===== src/rtl/mc_ctrl_pkg.sv =====
// mc_ctrl_pkg: shared types and encodings for the multicycle MIPS controller.
// Build option: JUMP_EN adds the JUMP state (opcode 000010 executes as j);
// without it, that opcode is treated as illegal.
package mc_ctrl_pkg;

    typedef enum logic [3:0] {
        S_START    = 4'd0,
        S_FETCH    = 4'd1,
        S_DECODE   = 4'd2,
        S_MEM_ADDR = 4'd3,
        S_MEM_RD   = 4'd4,
        S_MEM_WB   = 4'd5,
        S_MEM_WR   = 4'd6,
        S_EXEC     = 4'd7,
        S_R_WB     = 4'd8,
        S_BRANCH   = 4'd9,
        S_ADDI_EX  = 4'd10,
        S_ADDI_WB  = 4'd11,
        S_ILLEGAL  = 4'd12
`ifdef JUMP_EN
        , S_JUMP   = 4'd13
`endif
    } state_t;

    localparam logic [5:0] OP_RTYPE = 6'b000000;
    localparam logic [5:0] OP_LW    = 6'b100011;
    localparam logic [5:0] OP_SW    = 6'b101011;
    localparam logic [5:0] OP_BEQ   = 6'b000100;
    localparam logic [5:0] OP_ADDI  = 6'b001000;
    localparam logic [5:0] OP_J     = 6'b000010;

    localparam logic [2:0] ALU_ADD   = 3'b000;
    localparam logic [2:0] ALU_SUB   = 3'b001;
    localparam logic [2:0] ALU_FUNCT = 3'b010;

    localparam logic [1:0] SRCB_RT     = 2'b00;
    localparam logic [1:0] SRCB_FOUR   = 2'b01;
    localparam logic [1:0] SRCB_IMM    = 2'b10;
    localparam logic [1:0] SRCB_IMM_SH = 2'b11;

    localparam logic [1:0] PCSRC_ALU    = 2'b00;
    localparam logic [1:0] PCSRC_ALUOUT = 2'b01;
    localparam logic [1:0] PCSRC_JUMP   = 2'b10;

    // State-decoded control word. 'fetch' marks FETCH, where ir_write and
    // pc_write are additionally gated by the live mem_ready handshake.
    typedef struct packed {
        logic       pc_write;
        logic       pc_write_cond;
        logic [1:0] pc_source;
        logic       iord;
        logic       mem_read;
        logic       mem_write;
        logic       fetch;
        logic       reg_dst;
        logic       mem_to_reg;
        logic       reg_write;
        logic       alu_src_a;
        logic [1:0] alu_src_b;
        logic [2:0] alu_op;
        logic       illegal_op;
    } ctrl_t;

    // Moore output decode: every field not set for a state stays 0.
    function automatic ctrl_t decode_outputs(input state_t st);
        ctrl_t c;
        c = '0;
        case (st)
            S_FETCH: begin
                c.fetch     = 1'b1;
                c.mem_read  = 1'b1;
                c.iord      = 1'b0;
                c.alu_src_a = 1'b0;
                c.alu_src_b = SRCB_FOUR;
                c.alu_op    = ALU_ADD;
                c.pc_source = PCSRC_ALU;
            end
            S_DECODE: begin
                c.alu_src_b = SRCB_IMM_SH;
                c.alu_op    = ALU_ADD;
            end
            S_MEM_ADDR, S_ADDI_EX: begin
                c.alu_src_a = 1'b1;
                c.alu_src_b = SRCB_IMM;
                c.alu_op    = ALU_ADD;
            end
            S_MEM_RD: begin
                c.mem_read = 1'b1;
                c.iord     = 1'b1;
            end
            S_MEM_WB: begin
                c.mem_to_reg = 1'b1;
                c.reg_write  = 1'b1;
            end
            S_MEM_WR: begin
                c.mem_write = 1'b1;
                c.iord      = 1'b1;
            end
            S_EXEC: begin
                c.alu_src_a = 1'b1;
                c.alu_src_b = SRCB_RT;
                c.alu_op    = ALU_FUNCT;
            end
            S_R_WB: begin
                c.reg_dst   = 1'b1;
                c.reg_write = 1'b1;
            end
            S_BRANCH: begin
                c.alu_src_a     = 1'b1;
                c.alu_src_b     = SRCB_RT;
                c.alu_op        = ALU_SUB;
                c.pc_write_cond = 1'b1;
                c.pc_source     = PCSRC_ALUOUT;
            end
            S_ADDI_WB: begin
                c.reg_write = 1'b1;
            end
`ifdef JUMP_EN
            S_JUMP: begin
                c.pc_write  = 1'b1;
                c.pc_source = PCSRC_JUMP;
            end
`endif
            S_ILLEGAL: begin
                c.illegal_op = 1'b1;
            end
            default: begin
                c = '0;
            end
        endcase
        return c;
    endfunction

endpackage


===== src/rtl/mc_control_fsm.sv =====
// mc_control_fsm: Moore sequencing controller for the multicycle MIPS datapath.
// Build option: JUMP_EN enables the JUMP state for opcode 000010.
// Control outputs are registered from the next state, so they are a pure
// function of the current state; only ir_write/pc_write in FETCH also follow
// mem_ready.
module mc_control_fsm
    import mc_ctrl_pkg::*;
(
    input  logic        clk,
    input  logic        reset,
    input  logic [5:0]  opcode,
    input  logic        mem_ready,
    output logic        pc_write,
    output logic        pc_write_cond,
    output logic [1:0]  pc_source,
    output logic        iord,
    output logic        mem_read,
    output logic        mem_write,
    output logic        ir_write,
    output logic        reg_dst,
    output logic        mem_to_reg,
    output logic        reg_write,
    output logic        alu_src_a,
    output logic [1:0]  alu_src_b,
    output logic [2:0]  alu_op,
    output logic        illegal_op,
    output logic [31:0] instr_count
);

    state_t      state_r;
    state_t      next_state_s;
    logic        is_store_r;
    ctrl_t       ctrl_r;
    ctrl_t       ctrl_s;
    logic        retire_s;
    logic [31:0] instr_count_r;

    // Next-state selection; mem_ready only matters in the three memory-wait states.
    always_comb begin
        next_state_s = state_r;
        case (state_r)
            S_START:    next_state_s = S_FETCH;
            S_FETCH: begin
                if (mem_ready) next_state_s = S_DECODE;
                else           next_state_s = S_FETCH;
            end
            S_DECODE: begin
                case (opcode)
                    OP_RTYPE:     next_state_s = S_EXEC;
                    OP_LW, OP_SW: next_state_s = S_MEM_ADDR;
                    OP_BEQ:       next_state_s = S_BRANCH;
                    OP_ADDI:      next_state_s = S_ADDI_EX;
`ifdef JUMP_EN
                    OP_J:         next_state_s = S_JUMP;
`endif
                    default:      next_state_s = S_ILLEGAL;
                endcase
            end
            S_MEM_ADDR: begin
                if (is_store_r) next_state_s = S_MEM_WR;
                else            next_state_s = S_MEM_RD;
            end
            S_MEM_RD: begin
                if (mem_ready) next_state_s = S_MEM_WB;
                else           next_state_s = S_MEM_RD;
            end
            S_MEM_WR: begin
                if (mem_ready) next_state_s = S_FETCH;
                else           next_state_s = S_MEM_WR;
            end
            S_MEM_WB:   next_state_s = S_FETCH;
            S_EXEC:     next_state_s = S_R_WB;
            S_R_WB:     next_state_s = S_FETCH;
            S_BRANCH:   next_state_s = S_FETCH;
            S_ADDI_EX:  next_state_s = S_ADDI_WB;
            S_ADDI_WB:  next_state_s = S_FETCH;
`ifdef JUMP_EN
            S_JUMP:     next_state_s = S_FETCH;
`endif
            S_ILLEGAL:  next_state_s = S_FETCH;
            default:    next_state_s = S_START;
        endcase
    end

    // Control word for the state being entered, plus retire detection
    // (last cycle of a completed instruction that is about to return to FETCH).
    always_comb begin
        ctrl_s   = decode_outputs(next_state_s);
        retire_s = 1'b0;
        case (state_r)
            S_MEM_WB, S_R_WB, S_BRANCH, S_ADDI_WB: retire_s = 1'b1;
`ifdef JUMP_EN
            S_JUMP:                                retire_s = 1'b1;
`endif
            S_MEM_WR:                              retire_s = mem_ready;
            default:                               retire_s = 1'b0;
        endcase
    end

    // State register, registered control word and lw/sw flag captured in DECODE.
    always_ff @(posedge clk or negedge reset) begin
        if (!reset) begin
            state_r    <= S_START;
            ctrl_r     <= '0;
            is_store_r <= 1'b0;
        end else begin
            state_r <= next_state_s;
            ctrl_r  <= ctrl_s;
            if (state_r == S_DECODE) begin
                is_store_r <= (opcode == OP_SW);
            end else begin
                is_store_r <= is_store_r;
            end
        end
    end

    // Retired-instruction counter; wraps naturally at 2^32.
    always_ff @(posedge clk or negedge reset) begin
        if (!reset) begin
            instr_count_r <= 32'd0;
        end else if (retire_s) begin
            instr_count_r <= instr_count_r + 32'd1;
        end else begin
            instr_count_r <= instr_count_r;
        end
    end

    assign pc_write      = ctrl_r.pc_write | (ctrl_r.fetch & mem_ready);
    assign ir_write      = ctrl_r.fetch & mem_ready;
    assign pc_write_cond = ctrl_r.pc_write_cond;
    assign pc_source     = ctrl_r.pc_source;
    assign iord          = ctrl_r.iord;
    assign mem_read      = ctrl_r.mem_read;
    assign mem_write     = ctrl_r.mem_write;
    assign reg_dst       = ctrl_r.reg_dst;
    assign mem_to_reg    = ctrl_r.mem_to_reg;
    assign reg_write     = ctrl_r.reg_write;
    assign alu_src_a     = ctrl_r.alu_src_a;
    assign alu_src_b     = ctrl_r.alu_src_b;
    assign alu_op        = ctrl_r.alu_op;
    assign illegal_op    = ctrl_r.illegal_op;
    assign instr_count   = instr_count_r;

endmodule

===== config.mk =====
export PLATFORM = ihp-sg13g2
export DESIGN_NAME = mc_control_fsm
export DESIGN_NICKNAME = d
export VERILOG_FILES = /design/src/rtl/mc_ctrl_pkg.sv /design/src/rtl/mc_control_fsm.sv
export SDC_FILE = /design/constraint.sdc
export NUM_CORES = 1
export LEC_CHECK = 0
export BUFFER_PORTS_ARGS = -buffer_cell sg13g2_buf_4
export CORE_UTILIZATION = 45
export DETAILED_ROUTE_END_ITERATION = 10
export PLACE_DENSITY = 0.69
export SYNTH_ARGS = -nofsm -noshare
export SYNTH_HDL_FRONTEND = slang
export SYNTH_SLANG_ARGS = --single-unit
export TNS_END_PERCENT = 10

===== constraint.sdc =====
create_clock -name clk -period 1.55 [get_ports clk]
set_input_delay 0.0775 -clock clk [delete_from_list [all_inputs] [get_ports clk]]
set_output_delay 0.0775 -clock clk [all_outputs]
set_load 0.01 [all_outputs]

# Word-level counts from Yosys, hierarchy flattened
# Index checks and enable logic that the tools add are counted.
# Widths: inputs -> output; s select.
[classes] add_sub_neg=1 n_eq_ne=28 n_mux=19 bitwise=1 n_reduce_logical=10
[op_table] operator="$eq 4x4->1 const B" n=10
[op_table] operator="$add 32x1->32 const B" n=1
[op_table] operator="$eq 4x3->1 const B" n=8
[op_table] operator="$pmux 4 s8" n=1
[op_table] operator="$pmux 5 s5" n=1
[op_table] operator="$eq 4x2->1 const B" n=4
[op_table] operator="$pmux 4 s4" n=1
[op_table] operator="$eq 6x6->1 const B" n=2
[op_table] operator="$mux 1" n=12
[op_table] operator="$eq 4x1->1 const B" n=2
[op_table] operator="$reduce_or 2->1" n=4
[op_table] operator="$reduce_or 4->1" n=2
[op_table] operator="$eq 6x3->1 const B" n=1
[op_table] operator="$eq 6x4->1 const B" n=1
[op_table] operator="$logic_not 6->1" n=1
[op_table] operator="$reduce_or 6->1" n=1
[op_table] operator="$logic_not 4->1" n=1
[op_table] operator="$mux 2" n=2
[op_table] operator="$mux 3" n=1
[op_table] operator="$reduce_or 3->1" n=1
[op_table] operator="$pmux 1 s2" n=1
[op_table] operator="$and 1x1->1" n=1
[totals] ff_bits=54 input_bits=9 out_inout_bits=50 wordCells=75

# Longest topological paths before layout
# Gate-level depths: netlist (run 1).
[logic_depth] ltp_word=7 depth_mapped=8 ltp_nobuf=6

# Worst setup path after synthesis (run 1)
# No wires, ideal clock.
[synth_path] path_kind="reg2reg" from="register state_r[0]" to="register instr_count_r[22] (netlist: instr_count[22])" setup_time_ps=123 t_arrival_ps=1198 required_ps=1427 path_slack_ps=229 path_stages_with_launch=8 path_buffers=1 period_less_slack_ps=1321 path_cell_list="dfrbpq_1 > buf_16 > nand2b_2 > nand3b_1 > a21o_2 > nor4_2 > nand4_1 > xnor2_1"
[synth_between] elab_chain_cells=3 elab_cells_between_ends=7 classes_between="eq/ne (5); mux (1); reduce/logical (1)"
[synth_lines] element="start: declaration" line="mc_control_fsm.sv:30" rtl="state_t state_r;"
[synth_lines] element="start signal: assignment" line="mc_control_fsm.sv:107" rtl="state_r <= next_state_s;"
[synth_lines] element="$eq 4x3->1 / $eq 4x4->1 (equally long branches)" line="mc_control_fsm.sv:90" rtl="case (state_r)"
[synth_lines] element="$reduce_or 4->1" line="mc_control_fsm.sv:90"
[synth_lines] element="$pmux 1 s2 (*)" line="mc_control_fsm.sv:90"
[synth_lines] element="end signal: assignment" line="mc_control_fsm.sv:122" rtl="instr_count_r <= instr_count_r + 32'd1;"
[synth_lines] element="end signal: assignment" line="mc_control_fsm.sv:124" rtl="instr_count_r <= instr_count_r;"
[synth_lines] element="end: declaration" line="mc_control_fsm.sv:36" rtl="logic [31:0] instr_count_r;"
# Mark *: on every way between the ends. The rest lies on a longest branch, timed or not.
# A chain may end at the register's enable or synchronous reset.

# Worst setup path in the final report (run 1)
[layout_path] from="register state_r[3]" to="register instr_count_r[22] (netlist: instr_count[22])"
# Same word-level chain as after synthesis.

==> results of run 1 <==
## synth_stat cells
cell type and count:
nor4_1 3, a21o_2 1, and3_1 5, a21oi_2 1, buf_16 1, nand2b_2 1
nand4_1 8, or2_1 1, a21oi_1 6, tielo 1, nand3_1 9, buf_2 1
nor3_1 7, a22oi_1 4, buf_8 2, o21ai_1 8, inv_1 14, nor4_2 1
nor2b_1 5, buf_1 11, nand2_1 15, nor2_1 16, and2_1 5, and4_1 2
a21o_1 5, or2_2 1, xnor2_1 24, nand2b_1 9, nand3b_1 7, xor2_1 9
dfrbpq_1 50
## critical path: stages, from the launching register on
cell and delay (ps):
dfrbpq_1 240, nand2b_1 140, a21o_1 160, a21o_2 190, nor4_2 250, nand4_1 190, xnor2_1 110
## cell type report
class                      instances  area, um^2  area share (%)
clock buffer                       9       130.6           2.486
tie                                2       14.52          0.2762
inverter                          14       76.20           1.450
timing repair buffer              69       909.0           17.30
sequential                        50        2449           46.62
clock inverter                     6       32.66          0.6215
multi-input combinational        153        1642           31.25
## kinds of logic after synthesis
family                    synth area share (%)
AOI/OAI and AO/OA                        6.036
xor gates and xnor gates                 11.00
buffers and inverters                    5.914
DFF                                      56.23
other                                   0.1666
and+or+nand+nor                          20.66
## where the power goes
part	switching, uW	internal, uW
Combinational	440	438
Clock	277	226
Sequential	121	2070
Total	839	2730
## cell usage in the layout (no fill, tap or decap), types with 4 or more instances in the layout
cell,count
buf_4,65
a21o_1,5
nand3_1,9
buf_1,12
dfrbpq_1,50
nand2b_1,9
and2_1,5
nand2_1,15
nand4_1,8
a21oi_1,6
inv_1,20
nor2b_1,5
nor3_1,7
o21ai_1,8
xor2_1,9
nand3b_1,7
xnor2_1,24
a22oi_1,4
nor2_1,16
and3_1,5
## final timing paths
| path | endpoint | slack [ps] |
|---|---|---|
| max in group asynchronous | instr_count[8] | 980 |
| worst max register to register | instr_count[22] | 160 |
| worst min-delay path | is_store_r | 20 |
| min in group asynchronous | ctrl_r[10] | 60 |
| worst max-delay path | instr_count[22] | 160 |
| worst min register to register | instr_count[31] | 290 |
## through the flow
| step | power [uW] | util [%] | setup slack [ps] | instance area [um^2] | hold WS (ps) |
|---|---|---|---|---|---|
| finish | 3572 | 56.78 | 158.4 | 5255 | 21.39 |
| global route | 3745 | 56.78 | 26.26 | 5255 | 11.33 |
| CTS | 3602 | 56.78 | 164.8 | 5255 | 13.09 |
| detailed placement | 3098 | 55.02 | 177.2 | 5091 | 262.5 |
| global placement | 3081 | 55.02 | 220.0 | 5091 | 265.1 |
| floorplan | 2810 | - | 229.0 | 4364 | 174.5 |
## per-layer routing
metal / track usage, % / part of all wire (%) / vias to the layer above
Metal5: 0 / 0 / -
Metal4: 0 / 1.0 / 0
Metal3: 8.200 / 41 / 16
Metal2: 15.60 / 58 / 778
Metal1: - / - / 945
==> metrics.txt, run 1 <==
Synth area leader dfrbpq_1; DR WL Metal4 roughly 71 um; R2R depth 6; final hold vios 0; initial antenna violation count 0; core area a little over 9000 um^2; WP data required ~1700 ps; Hold Buf Count CTS 0; Synth Area per Inst around 19 um^2; drt total wl just over 7000 um; CTS max path bufs 2; clock sinks 50; count of max-cap constraint violations 0; Final nets a little over 300; share of cells above drive strength 1 approximately a quarter; placed wire-length estimate approximately 5600 um; die area ~18000 um^2; fillcell total between 500 and 600; TritonCTS buffer count 9; sequential area share after synthesis between 50% and 60%; vias per inst 5.739; Area Growth Syn to Fin 20.62%; clk root buf buf_4; via count about 1700; fmax roughly 720 MHz; initial core utilization a little under half; crit path launch state_r[3]; critical path class flop to flop; Power Density between 600 and 700 nW/um^2; CP max FO 7; top-area cell type share of the netlist area between 50% and 60%; worst skew pair latency approximately 230 ps; Critical R2R Launch state_r[3]; Final ANT Viol Nets 0; outcome completed; Final TNS setup 0 ps; post-route insts no fill 303; Final Skew roughly 4.3 ps; num rows 25; Routed wire per std cell 23.51 um; diodes inserted 0; Slew HR between 80% and 90%; yosys warns 1; global-route wire length before repair 11330 um; Final GP Congestion 0.4779; critical path arrival 1510 ps; grt total ovfl 0; Global Route Usage Sum 5.721%; Gate Count Post-Synth ~230; Final Cycle Share about 90%; final setup violation count 0; largest net degree at the start of global routing 9; CTS H-tree depth 3; cts repair resizes 0; cell area after synthesis around 4400 um^2; Peak VDD IR 0.006057 V; tap cells 0; 1st-pass router iterations 5; die height about 130 um; CP endpoint kind flop; die width 133.4 um; vias in the first global route 1810; WL Metal2 between 4000 and 5000 um; Initial DRC Count 122; IO Pins 59; DRC viols 0; port bufs 56; register bit total from synthesis 50; Period minus WS final about 1400 ps; Tightest Pin Transition roughly 260 ps; max reg flops 32; Slew Limit Fails 0; HP Class input pin to flop; Distinct cells, synth 31; max-fanout violation count 0; number of post-CTS setup repair buffers 0; static leakage ~0.28 uW; CTS tree done; # placed instances 288; RSZ-0062 raised after global routing false; Hold Crit Start opcode[3]; Routed Metal3 length between 2000 and 3000 um; Synth area leaders dfrbpq_1 56%, xnor2_1 8.0%, xor2_1 3.0%; CTS clock-pin slew for the worst setup and hold paths ~50 ps; startpoint types flop; Cells on Worst Hold Path 3
(Power assumes the default switching activity.)
==> run 2: changes to the inputs <==
--- a/config.mk
+++ b/config.mk
@@ -10,4 +10,5 @@
 export DETAILED_ROUTE_END_ITERATION = 10
 export PLACE_DENSITY = 0.69
+export SETUP_SLACK_MARGIN = 0.4
 export SYNTH_ARGS = -nofsm -noshare
 export SYNTH_HDL_FRONTEND = slang
==> constraint.sdc (replaced) <==
create_clock -name clk -period 1.5 [get_ports clk]
set_input_delay 0.075 -clock clk [delete_from_list [all_inputs] [get_ports clk]]
set_output_delay 0.075 -clock clk [all_outputs]
set_load 0.02 [all_outputs]
==> run 2 against run 1 <==
Setup slack gained 110 ps. Sequential cell count stayed put. Global-route usage up 0.56 points. Die area did not move. Critical path type unchanged. Critical endpoint is now instr_count[23].
==> metrics.txt, run 2 (synthesis gave the netlist of run 1 again) <==
initial core utilization 47.08% (unchanged); critical path's slowest cell dfrbpq_2; outcome completed; Global Route Usage Sum 6.277% (+0.56 points); Slew HR 89.81% (+0.18 points); most common cell after layout, fill and taps aside buf_4; Period minus WS final 1229 ps (-162.7 ps); most frequent cells in the layout 65 x buf_4, 42 x buf_1, 36 x dfrbpq_1; Routed wire per std cell 22.38 um (-4.8%); Critical Path Max Stage Delay 210 ps (-40 ps); CP max FO 4 (-3); Final ANT Viol Nets 0 (unchanged); critical path class flop to flop; vias in the first global route 1988 (+9.8%); global-route wire length before repair 12540 um (+11%); CTS tree done; CTS max path bufs 2 (unchanged); CTS clock-pin slew for the worst setup and hold paths 50 ps (about the same); IO Pins 59 (unchanged); final hold vios 0 (unchanged); Final Skew 6.873 ps (+2.581 ps); CP endpoint kind flop; uppermost layer routed Metal4; Slew Limit Fails 0 (unchanged); clock sinks 50 (unchanged); DR WL Metal4 199 um (+180%); largest net degree at the start of global routing 9 (unchanged); TritonCTS buffer count 9 (unchanged); diodes inserted 0 (unchanged); max reg flops 32 (unchanged); fmax 813.8 MHz (+13%); WP data required 1610 ps (-60 ps); Area Growth Syn to Fin 28.74%; WL Metal2 4512 um (+8.5%); via count 1840 (+5.8%); clk root buf buf_4; Comb power frac 29.4% (+4.8 points); share of cells above drive strength 1 29.91% (+6.5 points); CTS H-tree depth 3 (unchanged); vias per inst 5.396 (-6.0%); Reg area 2475 um^2 (+1.0%); Clk network pwr share 13.5% (-0.6 points); Peak VDD IR 0.01019 V (+68%); Initial DRC Count 85 (-30%); # placed instances 290 (+0.69%); P_sw 977.3 uW (+16%); HP Class input pin to flop; max-fanout violation count 0 (unchanged); register share of total power 57.1% (-4.2 points); count of max-cap constraint violations 0 (unchanged); Routed Metal3 length 2919 um (+0.90%); RSZ-0062 raised after global routing true; Final TNS setup 0 ps (unchanged); die width 133.4 um (unchanged); die height 133.4 um (unchanged); die area 17790 um^2 (unchanged); Final nets 345 (+12%); Cell Chain, Critical Path and3_1 > buf_1 > nand2_1 > or2_1 > nor4_2 > buf_2 > nand3_1 > xnor2_1; drt total wl 7632 um (+7.1%); fillcell total 494 (-5.0%); placed wire-length estimate 5659 um (+0.91%); Tightest Pin Transition 255.6 ps (-4.455 ps); final setup violation count 0 (unchanged); Sw Share 24.89% (+1.4 points); Hold Buf Count CTS 0 (unchanged); Power Density 700.1 nW/um^2 (+3.0%); 1st-pass router iterations 4 (-1); area of the multi-input gates 1680 um^2 (+2.3%); Final Cycle Share 81.92% (-7.9 points); worst skew pair latency 230 ps (about the same); critical path arrival 1340 ps (-170 ps); port bufs 56 (unchanged); Final GP Congestion 0.4799 (+0.42%); tap cells 0 (unchanged); critical path's top delay family simple AND/OR/NAND/NOR gates; initial antenna violation count 0 (unchanged); DRC viols 0 (unchanged); startpoint types flop; post-route insts no fill 341 (+13%); static leakage 0.2622 uW (-5.7%); Buf/Inv on CP 2 (+2); core area 9253 um^2 (unchanged); num rows 25 (unchanged); internal power 2949 uW (+7.9%); grt total ovfl 0 (unchanged)
-- run 2: cell types whose count changed in the layout (fill, tap and decap cells not counted), moves of 2 or more --
cell	previous run	this run
nor2_1	16	14
dfrbpq_1	50	36
buf_2	1	9
and2_1	5	3
nor2_2	0	2
buf_1	12	42
dfrbpq_2	0	14
and2_2	0	2
-- run 2: repair_timing --
action                     4_1_cts  5_1_grt
resized for setup               22        7
pin swaps                       14       10
setup endpoints to repair       35       40
gates cloned                     0        0
setup buffers                   29        6
-- run 2: worst paths after layout --
| kind | slack (ps) | endpoint | from | cells after the start |
|---|---|---|---|---|
| setup reg to reg | 270 | instr_count[23] | instr_count[7] | 8 |
| max in group asynchronous | 940 | instr_count[7] | reset | 3 |
| min in group asynchronous | 50 | alu_src_a | reset | 1 |
| hold reg to reg | 270 | instr_count[31] | instr_count[31] | 1 |
| setup / recovery | 270 | instr_count[23] | instr_count[7] | 8 |
| hold / removal | 20 | is_store_r | opcode[3] | 3 |
-- run 2: worst register-to-register path, delay by kind of cell (launching register included) --
kind / cells / stage delay, ps
and+or+nand+nor: 5 / 600
DFF: 1 / 210
buffers and inverters: 2 / 200
xor gates and xnor gates: 1 / 100
-- run 2: layout make-up --
cell class                 instances  share of cell area [%]
sequential                        50                   44.13
multi-input combinational        153                   29.96
timing repair buffer             106                   21.26
clock buffer                      10                   2.459
inverter                          14                   1.359
clock inverter                     6                  0.5823
tie                                2                  0.2588
-- run 2: layer usage --
metal	track usage [%]	vias to the layer above
Metal5	0	-
Metal4	0	0
Metal3	8.701	28
Metal1	-	1024
Metal2	17.51	788
-- run 2: power by group through the flow --
stage / combinational [uW] / clock (uW) / sequential (uW)
global route: 1280 / 602 / 2260
global placement: 965 / 0 / 2290
detailed placement: 975 / 0 / 2300
finish: 1150 / 530 / 2240
floorplan: 641 / 0 / 2340
CTS: 1130 / 548 / 2250
-- run 2: per-stage QoR --
stage | hold WS, ps | power [uW] | setup slack, ps | instance area, um^2 | utilization [%]
global route | 10.07 | 4140 | 162.5 | 5608 | 60.61
CTS | 10.70 | 3923 | 258.4 | 5536 | 59.82
floorplan | 172.0 | 2980 | 237.5 | 4365 | -
global placement | 254.9 | 3254 | 116.7 | 5106 | 55.18
detailed placement | 269.7 | 3271 | 93.66 | 5106 | 55.18
finish | 21.38 | 3926 | 271.1 | 5608 | 60.61
